===== config.mk =====
export PLATFORM = asap7
export DESIGN_NAME = render_map_seq
export DESIGN_NICKNAME = d
export VERILOG_FILES = /design/src/rtl/render_pkg.sv /design/src/rtl/tile_blit.sv /design/src/rtl/render_map_seq.sv
export SDC_FILE = /design/constraint.sdc
export NUM_CORES = 1
export LEC_CHECK = 0
export BUFFER_PORTS_ARGS = -buffer_cell BUFx2_ASAP7_75t_R
export CORE_ASPECT_RATIO = 0.75
export CORE_MARGIN = 1.2
export CORE_UTILIZATION = 50
export CORNER = TC
export DETAILED_ROUTE_END_ITERATION = 8
export GPL_ROUTABILITY_DRIVEN = 0
export PLACE_DENSITY = 0.75
export RECOVER_POWER = 50
export SKIP_LAST_GASP = 1
export SLEW_MARGIN = 20
export SYNTH_ARGS = -nofsm -noshare
export SYNTH_HDL_FRONTEND = slang
export SYNTH_SLANG_ARGS = --single-unit

===== constraint.sdc =====
# times in ps, capacitances in fF
create_clock -name clk -period 509 [get_ports clk]
set_clock_uncertainty 5 [all_clocks]
set_input_delay 101.8 -clock clk [delete_from_list [all_inputs] [get_ports clk]]
set_output_delay 101.8 -clock clk [all_outputs]
set_load 10 [all_outputs]

===== src/rtl/render_pkg.sv =====
// Shared defaults and grid FSM encoding for the tile-map renderer.
package render_pkg;

  localparam int unsigned DefMapW     = 20;
  localparam int unsigned DefMapH     = 15;
  localparam int unsigned DefTileLog2 = 5;
  localparam int unsigned DefFbW      = 640;
  localparam int unsigned DefAddrW    = 19;
  localparam int unsigned DefIdW      = 9;
  localparam int unsigned DefPixW     = 16;
  localparam int unsigned DefCellW    = 9;
  localparam logic [15:0] DefKeyColor = 16'hF81F;

  typedef enum logic [2:0] {
    StIdle,
    StFetch,
    StWait,
    StBlit,
    StNext,
    StDone
  } grid_state_e;

endpackage


===== src/rtl/tile_blit.sv =====
// Copies one T x T tile from the tile ROM to the framebuffer, one pixel per
// cycle. Holds at most one pixel in flight so backpressure never drops or
// duplicates a pixel; keyed pixels free their slot without a write.
module tile_blit import render_pkg::*; #(
  parameter int unsigned      TILE_LOG2 = DefTileLog2,
  parameter int unsigned      FB_W      = DefFbW,
  parameter int unsigned      ADDR_W    = DefAddrW,
  parameter int unsigned      ID_W      = DefIdW,
  parameter int unsigned      PIX_W     = DefPixW,
  parameter logic [PIX_W-1:0] KEY_COLOR = DefKeyColor
) (
  input  logic              clk,
  input  logic              rst,
  input  logic              blit_start,
  input  logic [ID_W-1:0]   tile_id,
  input  logic [ADDR_W-1:0] top,
  input  logic [ADDR_W-1:0] left,
  input  logic              key_en,
  output logic              blit_done,
  output logic [ADDR_W-1:0] src_addr,
  output logic              src_rd,
  input  logic [PIX_W-1:0]  src_data,
  output logic [ADDR_W-1:0] dst_addr,
  output logic [PIX_W-1:0]  dst_data,
  output logic              dst_wr,
  input  logic              dst_ready
);

  // Extra MSB on the read counter flags "all T*T pixels read".
  localparam int unsigned CntW = 2 * TILE_LOG2 + 1;

  logic [CntW-1:0]      rd_cnt_q, rd_cnt_d;
  logic                 active_q, active_d;
  logic                 fresh_q, fresh_d;   // read issued last cycle, src_data live
  logic                 held_q, held_d;     // stalled write parked in held_data_q
  logic [PIX_W-1:0]     held_data_q, held_data_d;
  logic [ADDR_W-1:0]    wr_addr_q, wr_addr_d;
  logic [ADDR_W-1:0]    top_q, top_d, left_q, left_d;
  logic [ID_W-1:0]      id_q, id_d;
  logic [TILE_LOG2-1:0] px, py;
  logic                 all_read, slot_free, keyed;
  logic [ADDR_W-1:0]    rd_dst_addr;

  assign px       = rd_cnt_q[TILE_LOG2-1:0];
  assign py       = rd_cnt_q[2*TILE_LOG2-1:TILE_LOG2];
  assign all_read = rd_cnt_q[CntW-1];

  // Output stage, read issue and completion decode.
  always_comb begin
    keyed       = key_en && (src_data == KEY_COLOR);
    dst_data    = fresh_q ? src_data : held_data_q;
    dst_wr      = fresh_q ? !keyed : held_q;
    dst_addr    = wr_addr_q;
    slot_free   = !dst_wr || dst_ready;
    src_rd      = active_q && !all_read && slot_free;
    src_addr    = (ADDR_W'(id_q) << (2 * TILE_LOG2)) + (ADDR_W'(py) << TILE_LOG2)
                  + ADDR_W'(px);
    rd_dst_addr = (top_q + ADDR_W'(py)) * ADDR_W'(FB_W) + left_q + ADDR_W'(px);
    blit_done   = active_q && all_read && slot_free;
  end

  // Next-state for counters, in-flight pixel and latched tile parameters.
  always_comb begin
    rd_cnt_d    = rd_cnt_q;
    active_d    = active_q;
    fresh_d     = src_rd;
    held_d      = dst_wr && !dst_ready;
    held_data_d = held_data_q;
    wr_addr_d   = wr_addr_q;
    top_d       = top_q;
    left_d      = left_q;
    id_d        = id_q;
    if (dst_wr && !dst_ready) begin
      held_data_d = dst_data;
    end
    if (src_rd) begin
      rd_cnt_d  = rd_cnt_q + CntW'(1);
      wr_addr_d = rd_dst_addr;
    end
    if (blit_done) begin
      active_d = 1'b0;
    end
    if (blit_start) begin
      active_d = 1'b1;
      rd_cnt_d = '0;
      id_d     = tile_id;
      top_d    = top;
      left_d   = left;
    end
  end

  // State registers with synchronous reset.
  always_ff @(posedge clk) begin
    if (rst) begin
      rd_cnt_q    <= '0;
      active_q    <= 1'b0;
      fresh_q     <= 1'b0;
      held_q      <= 1'b0;
      held_data_q <= '0;
      wr_addr_q   <= '0;
      top_q       <= '0;
      left_q      <= '0;
      id_q        <= '0;
    end else begin
      rd_cnt_q    <= rd_cnt_d;
      active_q    <= active_d;
      fresh_q     <= fresh_d;
      held_q      <= held_d;
      held_data_q <= held_data_d;
      wr_addr_q   <= wr_addr_d;
      top_q       <= top_d;
      left_q      <= left_d;
      id_q        <= id_d;
    end
  end

endmodule


===== src/rtl/render_map_seq.sv =====
// Tile-map renderer top: walks the map grid, reads each cell, optionally skips
// clean cells, and hands drawn cells to tile_blit.
module render_map_seq import render_pkg::*; #(
  parameter int unsigned      MAP_W     = DefMapW,
  parameter int unsigned      MAP_H     = DefMapH,
  parameter int unsigned      TILE_LOG2 = DefTileLog2,
  parameter int unsigned      FB_W      = DefFbW,
  parameter int unsigned      ADDR_W    = DefAddrW,
  parameter int unsigned      ID_W      = DefIdW,
  parameter int unsigned      PIX_W     = DefPixW,
  parameter int unsigned      CELL_W    = DefCellW,
  parameter logic [PIX_W-1:0] KEY_COLOR = DefKeyColor
) (
  input  logic              clk,
  input  logic              rst,
  input  logic              start,
  input  logic              mode_dirty,
  input  logic              key_en,
  output logic              busy,
  output logic              done,
  output logic [CELL_W-1:0] map_addr,
  output logic              map_rd,
  input  logic [ID_W-1:0]   map_tile_id,
  input  logic              map_dirty,
  output logic              dirty_clr,
  output logic [ADDR_W-1:0] src_addr,
  output logic              src_rd,
  input  logic [PIX_W-1:0]  src_data,
  output logic [ADDR_W-1:0] dst_addr,
  output logic [PIX_W-1:0]  dst_data,
  output logic              dst_wr,
  input  logic              dst_ready
);

  grid_state_e       state_q, state_d;
  logic [CELL_W-1:0] gx_q, gx_d, gy_q, gy_d, cell_q, cell_d;
  logic              mode_dirty_q, mode_dirty_d;
  logic              key_en_q, key_en_d;
  logic              blit_start, blit_done, last_cell;
  logic [ADDR_W-1:0] blit_top, blit_left;

  // Pixel origin of the current cell.
  assign blit_top  = ADDR_W'(gy_q) << TILE_LOG2;
  assign blit_left = ADDR_W'(gx_q) << TILE_LOG2;
  assign last_cell = (gx_q == CELL_W'(MAP_W - 1)) && (gy_q == CELL_W'(MAP_H - 1));

  // Grid FSM next-state and strobes.
  always_comb begin
    state_d      = state_q;
    gx_d         = gx_q;
    gy_d         = gy_q;
    cell_d       = cell_q;
    mode_dirty_d = mode_dirty_q;
    key_en_d     = key_en_q;
    busy         = 1'b0;
    done         = 1'b0;
    map_rd       = 1'b0;
    dirty_clr    = 1'b0;
    blit_start   = 1'b0;
    map_addr     = cell_q;
    case (state_q)
      StIdle: begin
        if (start) begin
          state_d      = StFetch;
          gx_d         = '0;
          gy_d         = '0;
          cell_d       = '0;
          mode_dirty_d = mode_dirty;
          key_en_d     = key_en;
        end
      end
      StFetch: begin
        busy    = 1'b1;
        map_rd  = 1'b1;
        state_d = StWait;
      end
      StWait: begin
        busy = 1'b1;
        if (mode_dirty_q && !map_dirty) begin
          state_d = StNext;
        end else begin
          state_d    = StBlit;
          blit_start = 1'b1;
        end
      end
      StBlit: begin
        busy = 1'b1;
        if (blit_done) begin
          state_d   = StNext;
          dirty_clr = mode_dirty_q;
        end
      end
      StNext: begin
        busy    = 1'b1;
        cell_d  = cell_q + CELL_W'(1);
        state_d = last_cell ? StDone : StFetch;
        if (gx_q == CELL_W'(MAP_W - 1)) begin
          gx_d = '0;
          gy_d = gy_q + CELL_W'(1);
        end else begin
          gx_d = gx_q + CELL_W'(1);
        end
      end
      StDone: begin
        done    = 1'b1;
        state_d = StIdle;
      end
      default: state_d = StIdle;
    endcase
  end

  // Grid state registers with synchronous reset.
  always_ff @(posedge clk) begin
    if (rst) begin
      state_q      <= StIdle;
      gx_q         <= '0;
      gy_q         <= '0;
      cell_q       <= '0;
      mode_dirty_q <= 1'b0;
      key_en_q     <= 1'b0;
    end else begin
      state_q      <= state_d;
      gx_q         <= gx_d;
      gy_q         <= gy_d;
      cell_q       <= cell_d;
      mode_dirty_q <= mode_dirty_d;
      key_en_q     <= key_en_d;
    end
  end

  tile_blit #(
    .TILE_LOG2 (TILE_LOG2),
    .FB_W      (FB_W),
    .ADDR_W    (ADDR_W),
    .ID_W      (ID_W),
    .PIX_W     (PIX_W),
    .KEY_COLOR (KEY_COLOR)
  ) u_tile_blit (
    .clk        (clk),
    .rst        (rst),
    .blit_start (blit_start),
    .tile_id    (map_tile_id),
    .top        (blit_top),
    .left       (blit_left),
    .key_en     (key_en_q),
    .blit_done  (blit_done),
    .src_addr   (src_addr),
    .src_rd     (src_rd),
    .src_data   (src_data),
    .dst_addr   (dst_addr),
    .dst_data   (dst_data),
    .dst_wr     (dst_wr),
    .dst_ready  (dst_ready)
  );

endmodule


===== asap7_excerpts/config.mk =====
# From asap7/config.mk (excerpt)
# The design's config.mk overrides what is set with ?=.
export DONT_USE_CELLS          = *x1p*_ASAP7* *xp*_ASAP7*
export DONT_USE_CELLS          += SDF* ICG*
export PLACE_DENSITY ?= 0.60
export MIN_ROUTING_LAYER       ?= M2
export MIN_CLK_ROUTING_LAYER   ?= M4
export MAX_ROUTING_LAYER       ?= M7

===== asap7_excerpts/tech.lef =====
# From asap7/lef/asap7_tech_1x_201209.lef (excerpt)
LAYER M2
  TYPE ROUTING ;
  DIRECTION HORIZONTAL ;
  WIDTH 0.018 ;
  PITCH 0.045 0.036 ;
END M2
LAYER M3
  TYPE ROUTING ;
  DIRECTION VERTICAL ;
  PITCH 0.036 ;
  WIDTH 0.018 ;
END M3
LAYER M4
  TYPE ROUTING ;
  DIRECTION HORIZONTAL ;
  PITCH 0.048 ;
  WIDTH 0.024 ;
END M4
LAYER M5
  TYPE ROUTING ;
  DIRECTION VERTICAL ;
  PITCH 0.048 ;
  WIDTH 0.024 ;
END M5
LAYER M6
  TYPE ROUTING ;
  DIRECTION HORIZONTAL ;
  PITCH 0.064 ;
  WIDTH 0.032 ;
END M6
LAYER M7
  TYPE ROUTING ;
  DIRECTION VERTICAL ;
  PITCH 0.064 ;
  WIDTH 0.032 ;
  TYPE ROUTING ;
  DIRECTION VERTICAL ;
END M7
# From asap7/lef/asap7sc7p5t_28_R_1x_220121a.lef (excerpt)
SITE asap7sc7p5t
  CLASS CORE ;
  SIZE 0.054 BY 0.270 ;
END asap7sc7p5t

===== asap7_excerpts/setRC.tcl =====
# From asap7/setRC.tcl (excerpt)
# Resistance in kohm and capacitance in fF, per um of wire. Final timing uses extracted values instead.
set_layer_rc -layer M2 -resistance 4.62311E-02 -capacitance 1.84542E-01
set_layer_rc -layer M3 -resistance 3.63251E-02 -capacitance 1.53955E-01
set_layer_rc -layer M4 -resistance 2.03083E-02 -capacitance 1.89434E-01
set_layer_rc -layer M5 -resistance 1.93005E-02 -capacitance 1.71593E-01
set_layer_rc -layer M6 -resistance 1.18619E-02 -capacitance 1.76146E-01
set_layer_rc -layer M7 -resistance 1.25311E-02 -capacitance 1.47030E-01
set_wire_rc -signal -resistance 3.23151E-02 -capacitance 1.73323E-01
set_wire_rc -clock -resistance 5.13971E-02 -capacitance 1.44549E-01

===== asap7_excerpts/cells.lib =====
/* Excerpt of the cell library that the flow read, with its values unchanged. It holds, for a
   selection of cell families, the type with the most total area after synthesis of the first run.
   It also covers part of the worst setup path after synthesis of the first run. Delay tables are
   given for some arcs of that path. All files have the units and conditions of the first.
   Everything else is left out. */
/* asap7/lib/NLDM/asap7sc7p5t_INVBUF_RVT_TT_nldm_220122.lib.gz */
library (asap7sc7p5t_INVBUF_RVT_TT_nldm_211120) {
  delay_model : table_lookup;
  capacitive_load_unit (1,ff);
  leakage_power_unit : "1pW";
  time_unit : "1ps";
  voltage_unit : "1V";
  nom_temperature : 25;
  nom_voltage : 0.7;
  operating_conditions (PVT_0P7V_25C) {
    process : 1;
    temperature : 25;
    voltage : 0.7;
  }
  lu_table_template (delay_template_7x7_x1) {
    variable_1 : input_net_transition;
    variable_2 : total_output_net_capacitance;
  }
  cell (INVx1_ASAP7_75t_R) {
    area : 0.04374;
    leakage_power () {
      value : 51.1588;
    }
    pin (Y) {
      direction : output;
      function : "!A";
      timing () {
        related_pin : "A";
        timing_sense : negative_unate;
        timing_type : combinational;
        cell_rise (delay_template_7x7_x1) {
          index_1 ("5, 10, 20, 40, 80, 160, 320");
          index_2 ("0.72, 1.44, 2.88, 5.76, 11.52, 23.04, 46.08");
          values ( \
            "6.90715, 9.84125, 15.5755, 26.9756, 49.6911, 95.0852, 185.841", \
            "8.69936, 11.6159, 17.3129, 28.738, 51.4415, 96.774, 187.526", \
            "11.5932, 15.2686, 21.1646, 32.4575, 55.0418, 100.506, 191.151", \
            "15.6899, 20.6986, 28.2361, 39.9619, 62.513, 107.798, 198.791", \
            "21.0838, 28.1233, 38.7407, 54.3196, 77.9532, 123.03, 213.516", \
            "28.5652, 38.3047, 53.061, 74.7708, 106.1, 154.007, 243.749", \
            "38.8422, 52.0426, 72.259, 102.852, 146.785, 210.057, 305.864" \
          );
        }
      }
    }
    pin (A) {
      direction : input;
      capacitance : 0.619928;
      rise_capacitance : 0.619928;
      fall_capacitance : 0.619647;
    }
  }
}
/* asap7/lib/NLDM/asap7sc7p5t_OA_RVT_TT_nldm_211120.lib.gz */
library (asap7sc7p5t_OA_RVT_TT_nldm_211120) {
  cell (OA211x2_ASAP7_75t_R) {
    area : 0.11664;
    leakage_power () {
      value : 158.446;
    }
    pin (Y) {
      direction : output;
      function : "(A1 * B * C) + (A2 * B * C)";
    }
    pin (A1) {
      direction : input;
      capacitance : 0.488092;
      rise_capacitance : 0.483123;
      fall_capacitance : 0.488092;
    }
    pin (A2) {
      direction : input;
      capacitance : 0.516908;
      rise_capacitance : 0.516651;
      fall_capacitance : 0.516908;
    }
    pin (B) {
      direction : input;
      capacitance : 0.393812;
      rise_capacitance : 0.393812;
      fall_capacitance : 0.387549;
    }
    pin (C) {
      direction : input;
      capacitance : 0.404454;
      rise_capacitance : 0.404454;
      fall_capacitance : 0.395856;
    }
  }
}
/* asap7/lib/NLDM/asap7sc7p5t_SEQ_RVT_TT_nldm_220123.lib */
library (asap7sc7p5t_SEQ_RVT_TT_nldm_220123) {
  cell (DFFHQNx1_ASAP7_75t_R) {
    area : 0.2916;
    leakage_power () {
      value : 229.737;
    }
    pin (QN) {
      direction : output;
      function : "IQN";
    }
    pin (CLK) {
      direction : input;
      capacitance : 0.474736;
      rise_capacitance : 0.474467;
      fall_capacitance : 0.474736;
    }
    pin (D) {
      direction : input;
      capacitance : 0.558822;
      rise_capacitance : 0.558822;
      fall_capacitance : 0.555706;
    }
    ff (IQN,IQNN) {
      clocked_on : "CLK";
      next_state : "!D";
    }
  }
}
/* asap7/lib/NLDM/asap7sc7p5t_SIMPLE_RVT_TT_nldm_211120.lib.gz */
library (asap7sc7p5t_SIMPLE_RVT_TT_nldm_211120) {
  lu_table_template (delay_template_7x7_x1) {
    variable_1 : input_net_transition;
    variable_2 : total_output_net_capacitance;
  }
  cell (NAND2x1_ASAP7_75t_R) {
    area : 0.08748;
    leakage_power () {
      value : 91.2355;
    }
    pin (Y) {
      direction : output;
      function : "(!A) + (!B)";
    }
    pin (A) {
      direction : input;
      capacitance : 0.990183;
      rise_capacitance : 0.990183;
      fall_capacitance : 0.953971;
    }
    pin (B) {
      direction : input;
      capacitance : 0.990331;
      rise_capacitance : 0.988843;
      fall_capacitance : 0.990331;
    }
  }
  cell (OR5x1_ASAP7_75t_R) {
    area : 0.11664;
    pin (Y) {
      direction : output;
      function : "(A) + (B) + (C) + (D) + (E)";
      timing () {
        related_pin : "E";
        timing_sense : positive_unate;
        timing_type : combinational;
        cell_fall (delay_template_7x7_x1) {
          index_1 ("5, 10, 20, 40, 80, 160, 320");
          index_2 ("0.72, 1.44, 2.88, 5.76, 11.52, 23.04, 46.08");
          values ( \
            "45.4282, 49.9858, 57.2298, 69.0952, 89.6148, 127.793, 202.651", \
            "46.5301, 51.051, 58.3369, 70.1981, 90.7104, 128.885, 203.747", \
            "48.4148, 52.9409, 60.2208, 72.0801, 92.6114, 130.787, 205.631", \
            "51.6454, 56.1852, 63.4548, 75.3126, 95.836, 134.026, 208.878", \
            "56.4926, 61.1164, 68.4875, 80.4544, 101.062, 139.182, 214.048", \
            "62.7173, 67.5539, 75.1443, 87.3886, 108.389, 146.953, 221.826", \
            "71.0968, 76.2651, 84.3625, 97.1768, 118.579, 157.382, 232.573" \
          );
        }
      }
    }
    pin (A) {
      direction : input;
      capacitance : 0.516661;
      rise_capacitance : 0.516661;
      fall_capacitance : 0.515297;
    }
    pin (B) {
      direction : input;
      capacitance : 0.469667;
      rise_capacitance : 0.458156;
      fall_capacitance : 0.469667;
    }
    pin (C) {
      direction : input;
      capacitance : 0.468006;
      rise_capacitance : 0.456165;
      fall_capacitance : 0.468006;
    }
    pin (D) {
      direction : input;
      capacitance : 0.468636;
      rise_capacitance : 0.457041;
      fall_capacitance : 0.468636;
    }
    pin (E) {
      direction : input;
      capacitance : 0.505944;
      rise_capacitance : 0.493509;
      fall_capacitance : 0.505944;
    }
  }
  cell (XNOR2x2_ASAP7_75t_R) {
    area : 0.16038;
    leakage_power () {
      value : 236.537;
    }
    pin (Y) {
      direction : output;
      function : "(A * B) + (!A * !B)";
    }
    pin (A) {
      direction : input;
      capacitance : 0.972655;
      rise_capacitance : 0.968393;
      fall_capacitance : 0.972655;
    }
    pin (B) {
      direction : input;
      capacitance : 0.940348;
      rise_capacitance : 0.940348;
      fall_capacitance : 0.83577;
    }
  }
}

# == Use of the excerpt's cells after synthesis of the first run ==
# synth_cell_usage
cell_type,count,total_area_um2
DFFHQNx1,106,30.910
OA211x2,62,7.232
XNOR2x2,31,4.972
INVx1,106,4.636
NAND2x1,45,3.937
OR5x1,6,0.700
types not in the excerpt (33),347,34.292
all cells,703,86.678

# == Slew, load and delay along the worst setup path after synthesis of the first run ==
# Ideal clock, no wire load.
# synth_launch
kind,input to output
input_arrival_ps,101.8
# synth_arcs
cell_type,arc,edges,input_transition_ps,output_load_fF,arc_delay_ps,out_arrival_ps
OR2x2,A->Y,fall->fall,0.0,0.51,19.7,121.5
OR5x1,E->Y,fall->fall,8.1,1.62,51.5,173.0
OA31x2,A3->Y,fall->fall,22.9,1.14,27.8,200.8
BUFx3,A->Y,fall->fall,12.4,5.39,24.7,225.5
OR3x1,C->Y,fall->fall,16.7,2.01,36.4,261.9
OR5x1,E->Y,fall->fall,21.0,0.62,48.0,309.9
INVx1,A->Y,fall->rise,15.5,10.00,47.4,357.3
# synth_path_end
t_arrival_ps,357.3
t_required_ps,402.2
slack_ps,44.9

==> results of run 1 <==
-- path summary, 6_finish.rpt --
path,startpoint,to,slack (ps),depth (start not counted)
setup reg to reg,u_tile_blit.rd_cnt_q[5]$_SDFFE_PP0P_,u_tile_blit.dst_addr[18]$_SDFFE_PP0P_,49,10
hold reg to reg,u_tile_blit.rd_cnt_q[10]$_SDFFE_PP0P_,u_tile_blit.rd_cnt_q[10]$_SDFFE_PP0P_,58,1
setup / recovery,u_tile_blit.fresh_q$_SDFF_PP0_,dirty_clr,28,7
hold / removal,rst,u_tile_blit.active_q$_SDFFE_PP0P_,53,2
-- kinds of logic after synthesis --
group | count (synthesis) | share of synthesized area [%]
simple gates | 230 | 24.1
buf+inv | 158 | 9.87
compound gates | 154 | 20.1
flops | 106 | 35.7
xor+xnor | 46 | 8.56
fa+ha+maj | 9 | 1.72
-- stage by stage --
step,util [%],total power [uW],instances,hold WS (ps)
2_1_floorplan,-,708,703,56.9
3_3_place_gp,55.8,757,844,59.3
3_5_place_dp,55.8,761,844,59.7
4_1_cts,56.9,889,860,53.3
5_1_grt,56.9,913,860,50.5
6_report,56.9,886,860,53.1
-- power by group --
group	internal (uW)	total (uW)	switching [uW]	leakage [uW]
registers	310	338	27.4	0.0234
logic	164	410	246	0.0699
clock network	50.5	138	87.8	0.00221
-- final cells by class --
type	count	area share, %
clock inverters	5	0.567
multi-input cells	439	49.6
well taps	82	2.51
clock buffers	11	1.30
flip-flops and latches	106	32.5
repair buffers	110	8.60
inverters	107	4.93
-- critical path, stage by stage, from the launching register on --
cell	delay [ps]
DFFHQNx1	62
BUFx2	46
AOI21x1	20
OA31x2	36
OR3x1	41
OR5x1	51
INVx1	10
BUFx2	37
-- per-layer routing --
metal / vias up / wire length, um / track usage (%)
M7: - / 0 / 0
M6: 0 / 0 / 0
M5: 0 / 57 / 2.27
M4: 73 / 164 / 2.89
M3: 356 / 736 / 15.2
M2: 3278 / 663 / 19.7
M1: 2460 / - / -
-- state kept, by name, summed over array words and instances (netlist names) --
name                     cells
u_tile_blit.active_q         1
u_tile_blit.rd_cnt_q        11
u_tile_blit.top_q            7
u_tile_blit.held_q           1
gx_q                         9
gy_q                         9
state_q                      3
u_tile_blit.left_q           9
u_tile_blit.fresh_q          1
u_tile_blit.id_q             9
key_en_q                     1
map_addr                     9
u_tile_blit.held_data_q     16
mode_dirty_q                 1
u_tile_blit.dst_addr        19
-- layout by cell type, fill, tap and decap left out, types with 4 or more instances in the layout --
cell type / instances
AND2x2: 43
INVx1: 106
DFFHQNx1: 106
AND4x1: 7
OA21x2: 13
OR3x1: 33
OAI21x1: 15
NOR2x1: 20
OR4x1: 14
AND3x1: 31
MAJx2: 4
NAND2x1: 45
AOI21x1: 7
BUFx3: 6
AO21x1: 43
OA211x2: 62
OR2x2: 25
BUFx4: 9
BUFx2: 103
XNOR2x2: 31
FAx1: 4
XOR2x2: 12
OR5x1: 6
==> results.cfg, run 1 <==
[synth]
synthFlopType = DFFHQNx1
avgSynthCellArea_um2 = 0.123
yosysTopAreaCell = DFFHQNx1
synth.top_cell.area_share_pct = 35.7
ys_ff_latch = 106
async_flop_share_pct = 0
syn_inst = 703
syn-cell-area_um2 = 86.7
synthTopCellsByCount = 106 x DFFHQNx1, 106 x INVx1, 62 x OA211x2
syn-num-nets = 739
synthTopCellsByArea = DFFHQNx1 36%, OA211x2 8.3%, XNOR2x2 5.7%, INVx1 5.3%, NAND2x1 4.5%
ys.warnings.count = 1
synth-seq-area-share_pct = 35.7
ys_types = 39

[drt]
vias = 6167
drt_drc_violations_left = 0
wl_per_cell_um = 1.88
antenna_left = 0
firstDrtPassIters = 3
drt_iter0_drc = 199
viasPerCell = 7.17
drt-total-wl_um = 1620

[run_status]
outcome = completed

[floorplan]
io_pins = 101
fp-row-count = 41
dieArea_um2 = 243
die_w_um = 17.6
start_util_pct = 51.8
die_h_um = 13.8
core-area_um2 = 167

[cts]
cts_tree = built
cts_made_buffers = 9
clk_pin_slew_ps = 31
hold_buffers = 0
cts.path.max_buffers = 2
htreeDepth = 3
clkLatencyLatePin_ps = 69
post-cts-setup-buffers = 0
cts_resized = 0
clock_sinks = 106
cts_root_buf = BUFx4

[finish]
final_area_um2 = 95.2
area_growth_pct = 9.79
final.fill_count = 835
regArea_um2 = 30.9
nets = 809
layout-drive-gt1-share_pct = 41.8
multi_input_area_um2 = 47.2
diodes = 0

[global_route]
grt_pass1_wl_um = 2670
grt_max_degree = 44
grt.overflow.total = 0
grt.total_usage_pct = 8.15
grt_pass1_vias = 5768

[worst_hold_path]
hold_class = input port to register

[power_and_ir_drop]
power_density_nw_per_um2 = 9310
power_leakage_uw = 0.0955
irDropWorstVdd_v = 0.00379

[placed_design]
pre_cts_ws_ps = 37.5
portBuffers = 100
dp_hpwl_um = 1260
dpl-instance-area_um2 = 93.4

[timing]
finalCritPeriodShare_pct = 94.5
tightest_slew_ps = 165
relSlewSlack_pct = 48.4
rsz0062_at_grt = false
final-max-slew-violation-count = 0
min_period_ps = 481
hold_viol = 0
setup_viol = 0
fin_setup_tns_ps = 0
finalWorstSetupSlack_ps = 28.2
fmax_mhz = 2080

[worst_setup_path]
worstSetupEndpointType = primary output
required_ps = 402
critical_path_class = register to primary output
worstPathMaxFanout = 18
startpoint_type = register
critical_path_arrival_ps = 374

[flow_run]
maxCapViolations = 0
Note: power is estimated with default switching activity, not from simulation.
==> run 2, diff against run 1 <==
--- a/config.mk
+++ b/config.mk
@@ -10,9 +10,10 @@
 export CORE_MARGIN = 1.2
 export CORE_UTILIZATION = 50
 export CORNER = TC
+export CTS_CLUSTER_SIZE = 14
 export DETAILED_ROUTE_END_ITERATION = 8
 export GPL_ROUTABILITY_DRIVEN = 0
-export PLACE_DENSITY = 0.75
+export PLACE_DENSITY = 0.78
 export RECOVER_POWER = 50
 export SKIP_LAST_GASP = 1
 export SLEW_MARGIN = 20
==> constraint.sdc (replaced) <==
# times in ps, capacitances in fF
create_clock -name clk -period 435 [get_ports clk]
set_clock_uncertainty 5 [all_clocks]
set_input_delay 87 -clock clk [delete_from_list [all_inputs] [get_ports clk]]
set_output_delay 87 -clock clk [all_outputs]
set_load 10 [all_outputs]
==> run 2 against run 1 <==
Net effect:
- global-route usage up 0.13 points
- highest routed layer unchanged
- the flow now finishes with violations (setup timing)
- core utilization up 1.6 points
- critical path depth down 1
- critical endpoint unchanged
==> results.cfg, run 2 (synthesized netlist as in run 1, its figures left out) <==
[cts]
clock_sinks = 106
cts_made_buffers = 9
cts_root_buf = BUFx4
hold_buffers = 0
clkLatencyLatePin_ps = 69
cts_tree = built
htreeDepth = 3
cts.path.max_buffers = 2
clk_pin_slew_ps = 30

[worst_setup_path]
endpoint = dirty_clr
critical_path_class = register to primary output
worstSetupEndpointType = primary output
startpoint_type = register
crit_top_cell = OR5x1
path_depth = 6
r2r_cells = 10
reg2reg_from = u_tile_blit.rd_cnt_q[5]$_SDFFE_PP0P_
critical_path_arrival_ps = 344
worstSetupStartpoint = u_tile_blit.fresh_q$_SDFF_PP0_
crit_path_top_delay_cell = DFFHQNx1
required_ps = 343
worst_path_dominant_cell_family = simple AND/OR/NAND/NOR gates
rr_endpoint = u_tile_blit.dst_addr[18]$_SDFFE_PP0P_
cpPeakStageDelay_ps = 69
ff2ff_setup_slack_ps = 13
worstPathMaxFanout = 3
path_cells = OR5x1 -> OA31x2 -> OR3x1 -> OR5x1 -> INVx1 -> BUFx6f
path_buf_inv = 2

[drt]
wl_m4_um = 160
drt_iter0_drc = 136
m2_length_um = 674
drt_drc_violations_left = 0
wl_per_cell_um = 1.88
vias = 6197
antenna_left = 0
firstDrtPassIters = 6
viasPerCell = 7.03
drt-total-wl_um = 1660
dr_wl_m3_um = 754

[floorplan]
io_pins = 101
fp-row-count = 41
die_w_um = 17.6
die_h_um = 13.8
start_util_pct = 51.8
core-area_um2 = 167
dieArea_um2 = 243

[finish]
diodes = 0
final.fill_count = 827
layout-drive-gt1-share_pct = 43.6
area_growth_pct = 13.0
final_cell_mix = 106 x DFFHQNx1, 105 x INVx1, 102 x BUFx2
nets = 831
layout_commonest_cell = DFFHQNx1
largest_register_ffs = 19

[run_status]
outcome = finished, violations left
violations = setup timing

[timing]
setup_viol = 1
finalCritPeriodShare_pct = 100
relSlewSlack_pct = 56.3
hold_viol = 0
rsz0062_at_grt = true
final-max-slew-violation-count = 0
finalWorstSetupSlack_ps = -0.908
tightest_slew_ps = 140
min_period_ps = 436
fmax_mhz = 2290

[power_and_ir_drop]
irDropWorstVdd_v = 0.00490
total_power_uw = 1070
power_leakage_uw = 0.101
power_density_nw_per_um2 = 10900

[global_route]
grt.total_usage_pct = 8.29
grt.overflow.total = 0
grt_pass1_vias = 5805
grt_pass1_wl_um = 2700
grt_max_degree = 35

[placed_design]
pre_cts_ws_ps = -9.20
portBuffers = 100
dp_hpwl_um = 1290

[worst_hold_path]
hold_class = input port to register

[flow_run]
maxCapViolations = 0
run 2: cell types whose count changed in the layout (fill, tap and decap cells not counted), sizes merged:
cell	change
BUF	+26
INV	-5
CKINVDC	+1
run 2: worst min path at each step:
| stage | startpoint | endpoint | slack (ps) | cells past startpoint |
|---|---|---|---|---|
| 2_1_floorplan | u_tile_blit.rd_cnt_q[10]$_SDFFE_PP0P_ | u_tile_blit.rd_cnt_q[10]$_SDFFE_PP0P_ | 57 | 1 |
| 3_3_place_gp | u_tile_blit.dst_addr[16]$_SDFFE_PP0P_ | u_tile_blit.dst_addr[16]$_SDFFE_PP0P_ | 62 | 2 |
| 3_5_place_dp | u_tile_blit.rd_cnt_q[10]$_SDFFE_PP0P_ | u_tile_blit.rd_cnt_q[10]$_SDFFE_PP0P_ | 61 | 1 |
| 4_1_cts | rst | u_tile_blit.active_q$_SDFFE_PP0P_ | 39 | 2 |
| 5_1_grt | map_tile_id[6] | u_tile_blit.id_q[6]$_SDFFE_PP0P_ | 35 | 2 |
| 6_report | rst | u_tile_blit.active_q$_SDFFE_PP0P_ | 39 | 2 |
run 2: stage by stage:
stage                     TNS, ps  instance area, um^2  hold WS, ps  utilization [%]  instances
final                      -0.908                 97.9         39.5             58.5        882
after floorplan                 0                 86.7         56.9                -        703
after detailed placement    -16.6                 94.5         61.3             56.4        856
after global placement      -7.15                 94.5         61.6             56.4        856
after global routing        -22.0                 97.9         35.4             58.5        882
after CTS                   -9.58                 97.1         38.5             58.0        874
run 2: report_power, final:
part	internal [uW]	leakage [uW]	switching [uW]
registers	363	0.0234	28.9
clock network	84.4	0.00265	95.2
logic	200	0.0752	295
total	647	0.101	419
run 2: layer usage:
| metal | global-route usage (%) | share of wire (%) | vias up |
|---|---|---|---|
| M7 | 0 | 0 | - |
| M6 | 0 | 0 | 0 |
| M5 | 2.47 | 4.0 | 0 |
| M4 | 2.86 | 9.7 | 74 |
| M3 | 15.5 | 46 | 339 |
| M2 | 19.8 | 41 | 3280 |
| M1 | - | - | 2504 |
run 2: cell type report:
| cell class | instances | area (um^2) | area share, % |
|---|---|---|---|
| timing repair buffer | 132 | 10.4 | 10.6 |
| tap | 82 | 2.39 | 2.44 |
| clock inverter | 1 | 0.321 | 0.328 |
| inverter | 107 | 4.71 | 4.81 |
| clock buffer | 15 | 1.94 | 1.98 |
| sequential | 106 | 30.9 | 31.6 |
| multi-input combinational | 439 | 47.3 | 48.3 |
run 2: worst reg2reg max path: stages (launching register included):
cell and delay [ps]:
DFFHQNx1 65, NOR2x1 24, FAx1 72, MAJx2 44, INVx1 11, MAJx2 35, AOI221x1 24, OR5x1 50
OR4x1 39, AOI21x1 16, OA31x2 27
run 2: repair_timing:
| action | 4_1_cts | 5_1_grt |
|---|---|---|
| resized for setup | 7 | 6 |
| pin swaps | 2 | 11 |
| setup buffers | 2 | 8 |
| endpoints found under the setup margin | 2 | 4 |
==> run 3, diff against run 2 <==
--- a/config.mk
+++ b/config.mk
@@ -13,7 +13,7 @@
 export CTS_CLUSTER_SIZE = 14
 export DETAILED_ROUTE_END_ITERATION = 8
 export GPL_ROUTABILITY_DRIVEN = 0
-export PLACE_DENSITY = 0.78
+export PLACE_DENSITY = 0.75
 export RECOVER_POWER = 50
 export SKIP_LAST_GASP = 1
 export SLEW_MARGIN = 20
==> constraint.sdc (replaced) <==
# times in ps, capacitances in fF
create_clock -name clk -period 450 [get_ports clk]
set_clock_uncertainty 5 [all_clocks]
set_input_delay 90 -clock clk [delete_from_list [all_inputs] [get_ports clk]]
set_output_delay 90 -clock clk [all_outputs]
set_load 10 [all_outputs]
==> run 3 against run 2 <==
Net effect:
- the run now ends clean
- via count shrank 0.68%
- non-clock buffer count decreased by 7
- sequential power shrank 3%
- clock power decreased by 4%
- first-iteration DRC count grew 33%
- sequential share of layout area increased by 0.29 points
- flip-flop and latch count is the same
- clock-buffer cell count decreased by 3
- largest cell class unchanged
==> results.cfg, run 3 (synthesized netlist as in run 1, its figures left out) <==
[floorplan]
io_pins = 101
dieArea_um2 = 243
die_w_um = 17.6
die_h_um = 13.8
fp-row-count = 41
start_util_pct = 51.8
core-area_um2 = 167

[global_route]
grt.overflow.total = 0
grt.total_usage_pct = 8.36
grt_max_degree = 29
grt_pass1_wl_um = 2720
grt_pass1_vias = 5749

[finish]
area_growth_pct = 11.9
final_cell_mix = 106 x INVx1, 106 x DFFHQNx1, 100 x BUFx2
diodes = 0
post-route-util_pct = 58.0
largest_register_ffs = 19
final.fill_count = 849
final_area_um2 = 97.0
nets = 824
layout-drive-gt1-share_pct = 42.9

[worst_setup_path]
path_buf_inv = 3
worstPathMaxFanout = 28
path_depth = 6
required_ps = 355
critical_path_arrival_ps = 344
worstSetupEndpointType = primary output
cpPeakStageDelay_ps = 66
crit_path_top_delay_cell = DFFHQNx1
startpoint_type = register
critical_path_class = register to primary output
r2r_cells = 13
worst_path_dominant_cell_family = buffers and inverters
path_cells = OR5x1 -> OA31x2 -> BUFx4f -> OR2x2 -> INVx1 -> BUFx3

[placed_design]
dp_hpwl_um = 1300
dpl-instance-area_um2 = 94.3
portBuffers = 100

[drt]
viasPerCell = 7.03
drt-total-wl_um = 1660
antenna_left = 0
drt_iter0_drc = 181
firstDrtPassIters = 3
drt_drc_violations_left = 0
wl_per_cell_um = 1.90
vias = 6155

[cts]
cts.path.max_buffers = 2
clk_pin_slew_ps = 31
clock_sinks = 106
cts_root_buf = BUFx4
cts_tree = built
cts_made_buffers = 9
clkLatencyLatePin_ps = 70
htreeDepth = 3

[timing]
whs_ps = 43.0
final-max-slew-violation-count = 0
setup_viol = 0
hold_viol = 0
min_period_ps = 439
fmax_mhz = 2280
relSlewSlack_pct = 55.9
fin_setup_tns_ps = 0
rsz0062_at_grt = true
finalCritPeriodShare_pct = 97.6
tightest_slew_ps = 141

[power_and_ir_drop]
irDropWorstVdd_v = 0.00500
power_leakage_uw = 0.0991
total_power_uw = 1030
power_density_nw_per_um2 = 10600

[flow_run]
maxCapViolations = 0

[worst_hold_path]
hold_class = input port to register
hold_depth = 2

[run_status]
outcome = completed
==> run 3: area by class of cell <==
| class | instances | area (um^2) | area share [%] |
|---|---|---|---|
| Multi-Input combinational cell | 439 | 47.2 | 48.7 |
| Sequential cell | 106 | 30.9 | 31.9 |
| Timing Repair Buffer | 125 | 9.61 | 9.90 |
| Inverter | 107 | 4.69 | 4.84 |
| Tap cell | 82 | 2.39 | 2.46 |
| Clock buffer | 12 | 1.55 | 1.59 |
| Clock inverter | 4 | 0.671 | 0.691 |
==> run 3: routing by layer <==
layer	GRT usage, %	routed length, um
M4	2.74	142
M5	2.34	61
M7	0	0
M3	15.7	757
M6	0	0
M2	20.3	703
==> run 3: power by group <==
part / internal, uW / leakage (uW) / switching (uW)
clock: 71.2 / 0.00260 / 101
sequential: 351 / 0.0234 / 29.6
combinational: 191 / 0.0731 / 282
==> run 3: worst paths after layout <==
path         slack [ps]                             startpoint                                    end
max                  11         u_tile_blit.fresh_q$_SDFF_PP0_                                 src_rd
min                  43                                    rst      u_tile_blit.active_q$_SDFFE_PP0P_
max reg2reg          18   u_tile_blit.rd_cnt_q[5]$_SDFFE_PP0P_  u_tile_blit.dst_addr[18]$_SDFFE_PP0P_
min reg2reg          59  u_tile_blit.rd_cnt_q[10]$_SDFFE_PP0P_  u_tile_blit.rd_cnt_q[10]$_SDFFE_PP0P_
==> run 3: repair_timing <==
action	CTS	global route
setup buffers	0	5
hold buffers	0	0
endpoints found under the setup margin	2	2
gates resized for setup	4	2
pin swaps	0	2
==> run 3: through the flow <==
stage | setup slack, ps | cells
2_1_floorplan | 9.52 | 703
3_3_place_gp | 5.89 | 854
3_5_place_dp | 4.64 | 854
4_1_cts | 0.975 | 870
5_1_grt | -1.00 | 875
6_report | 11.0 | 875
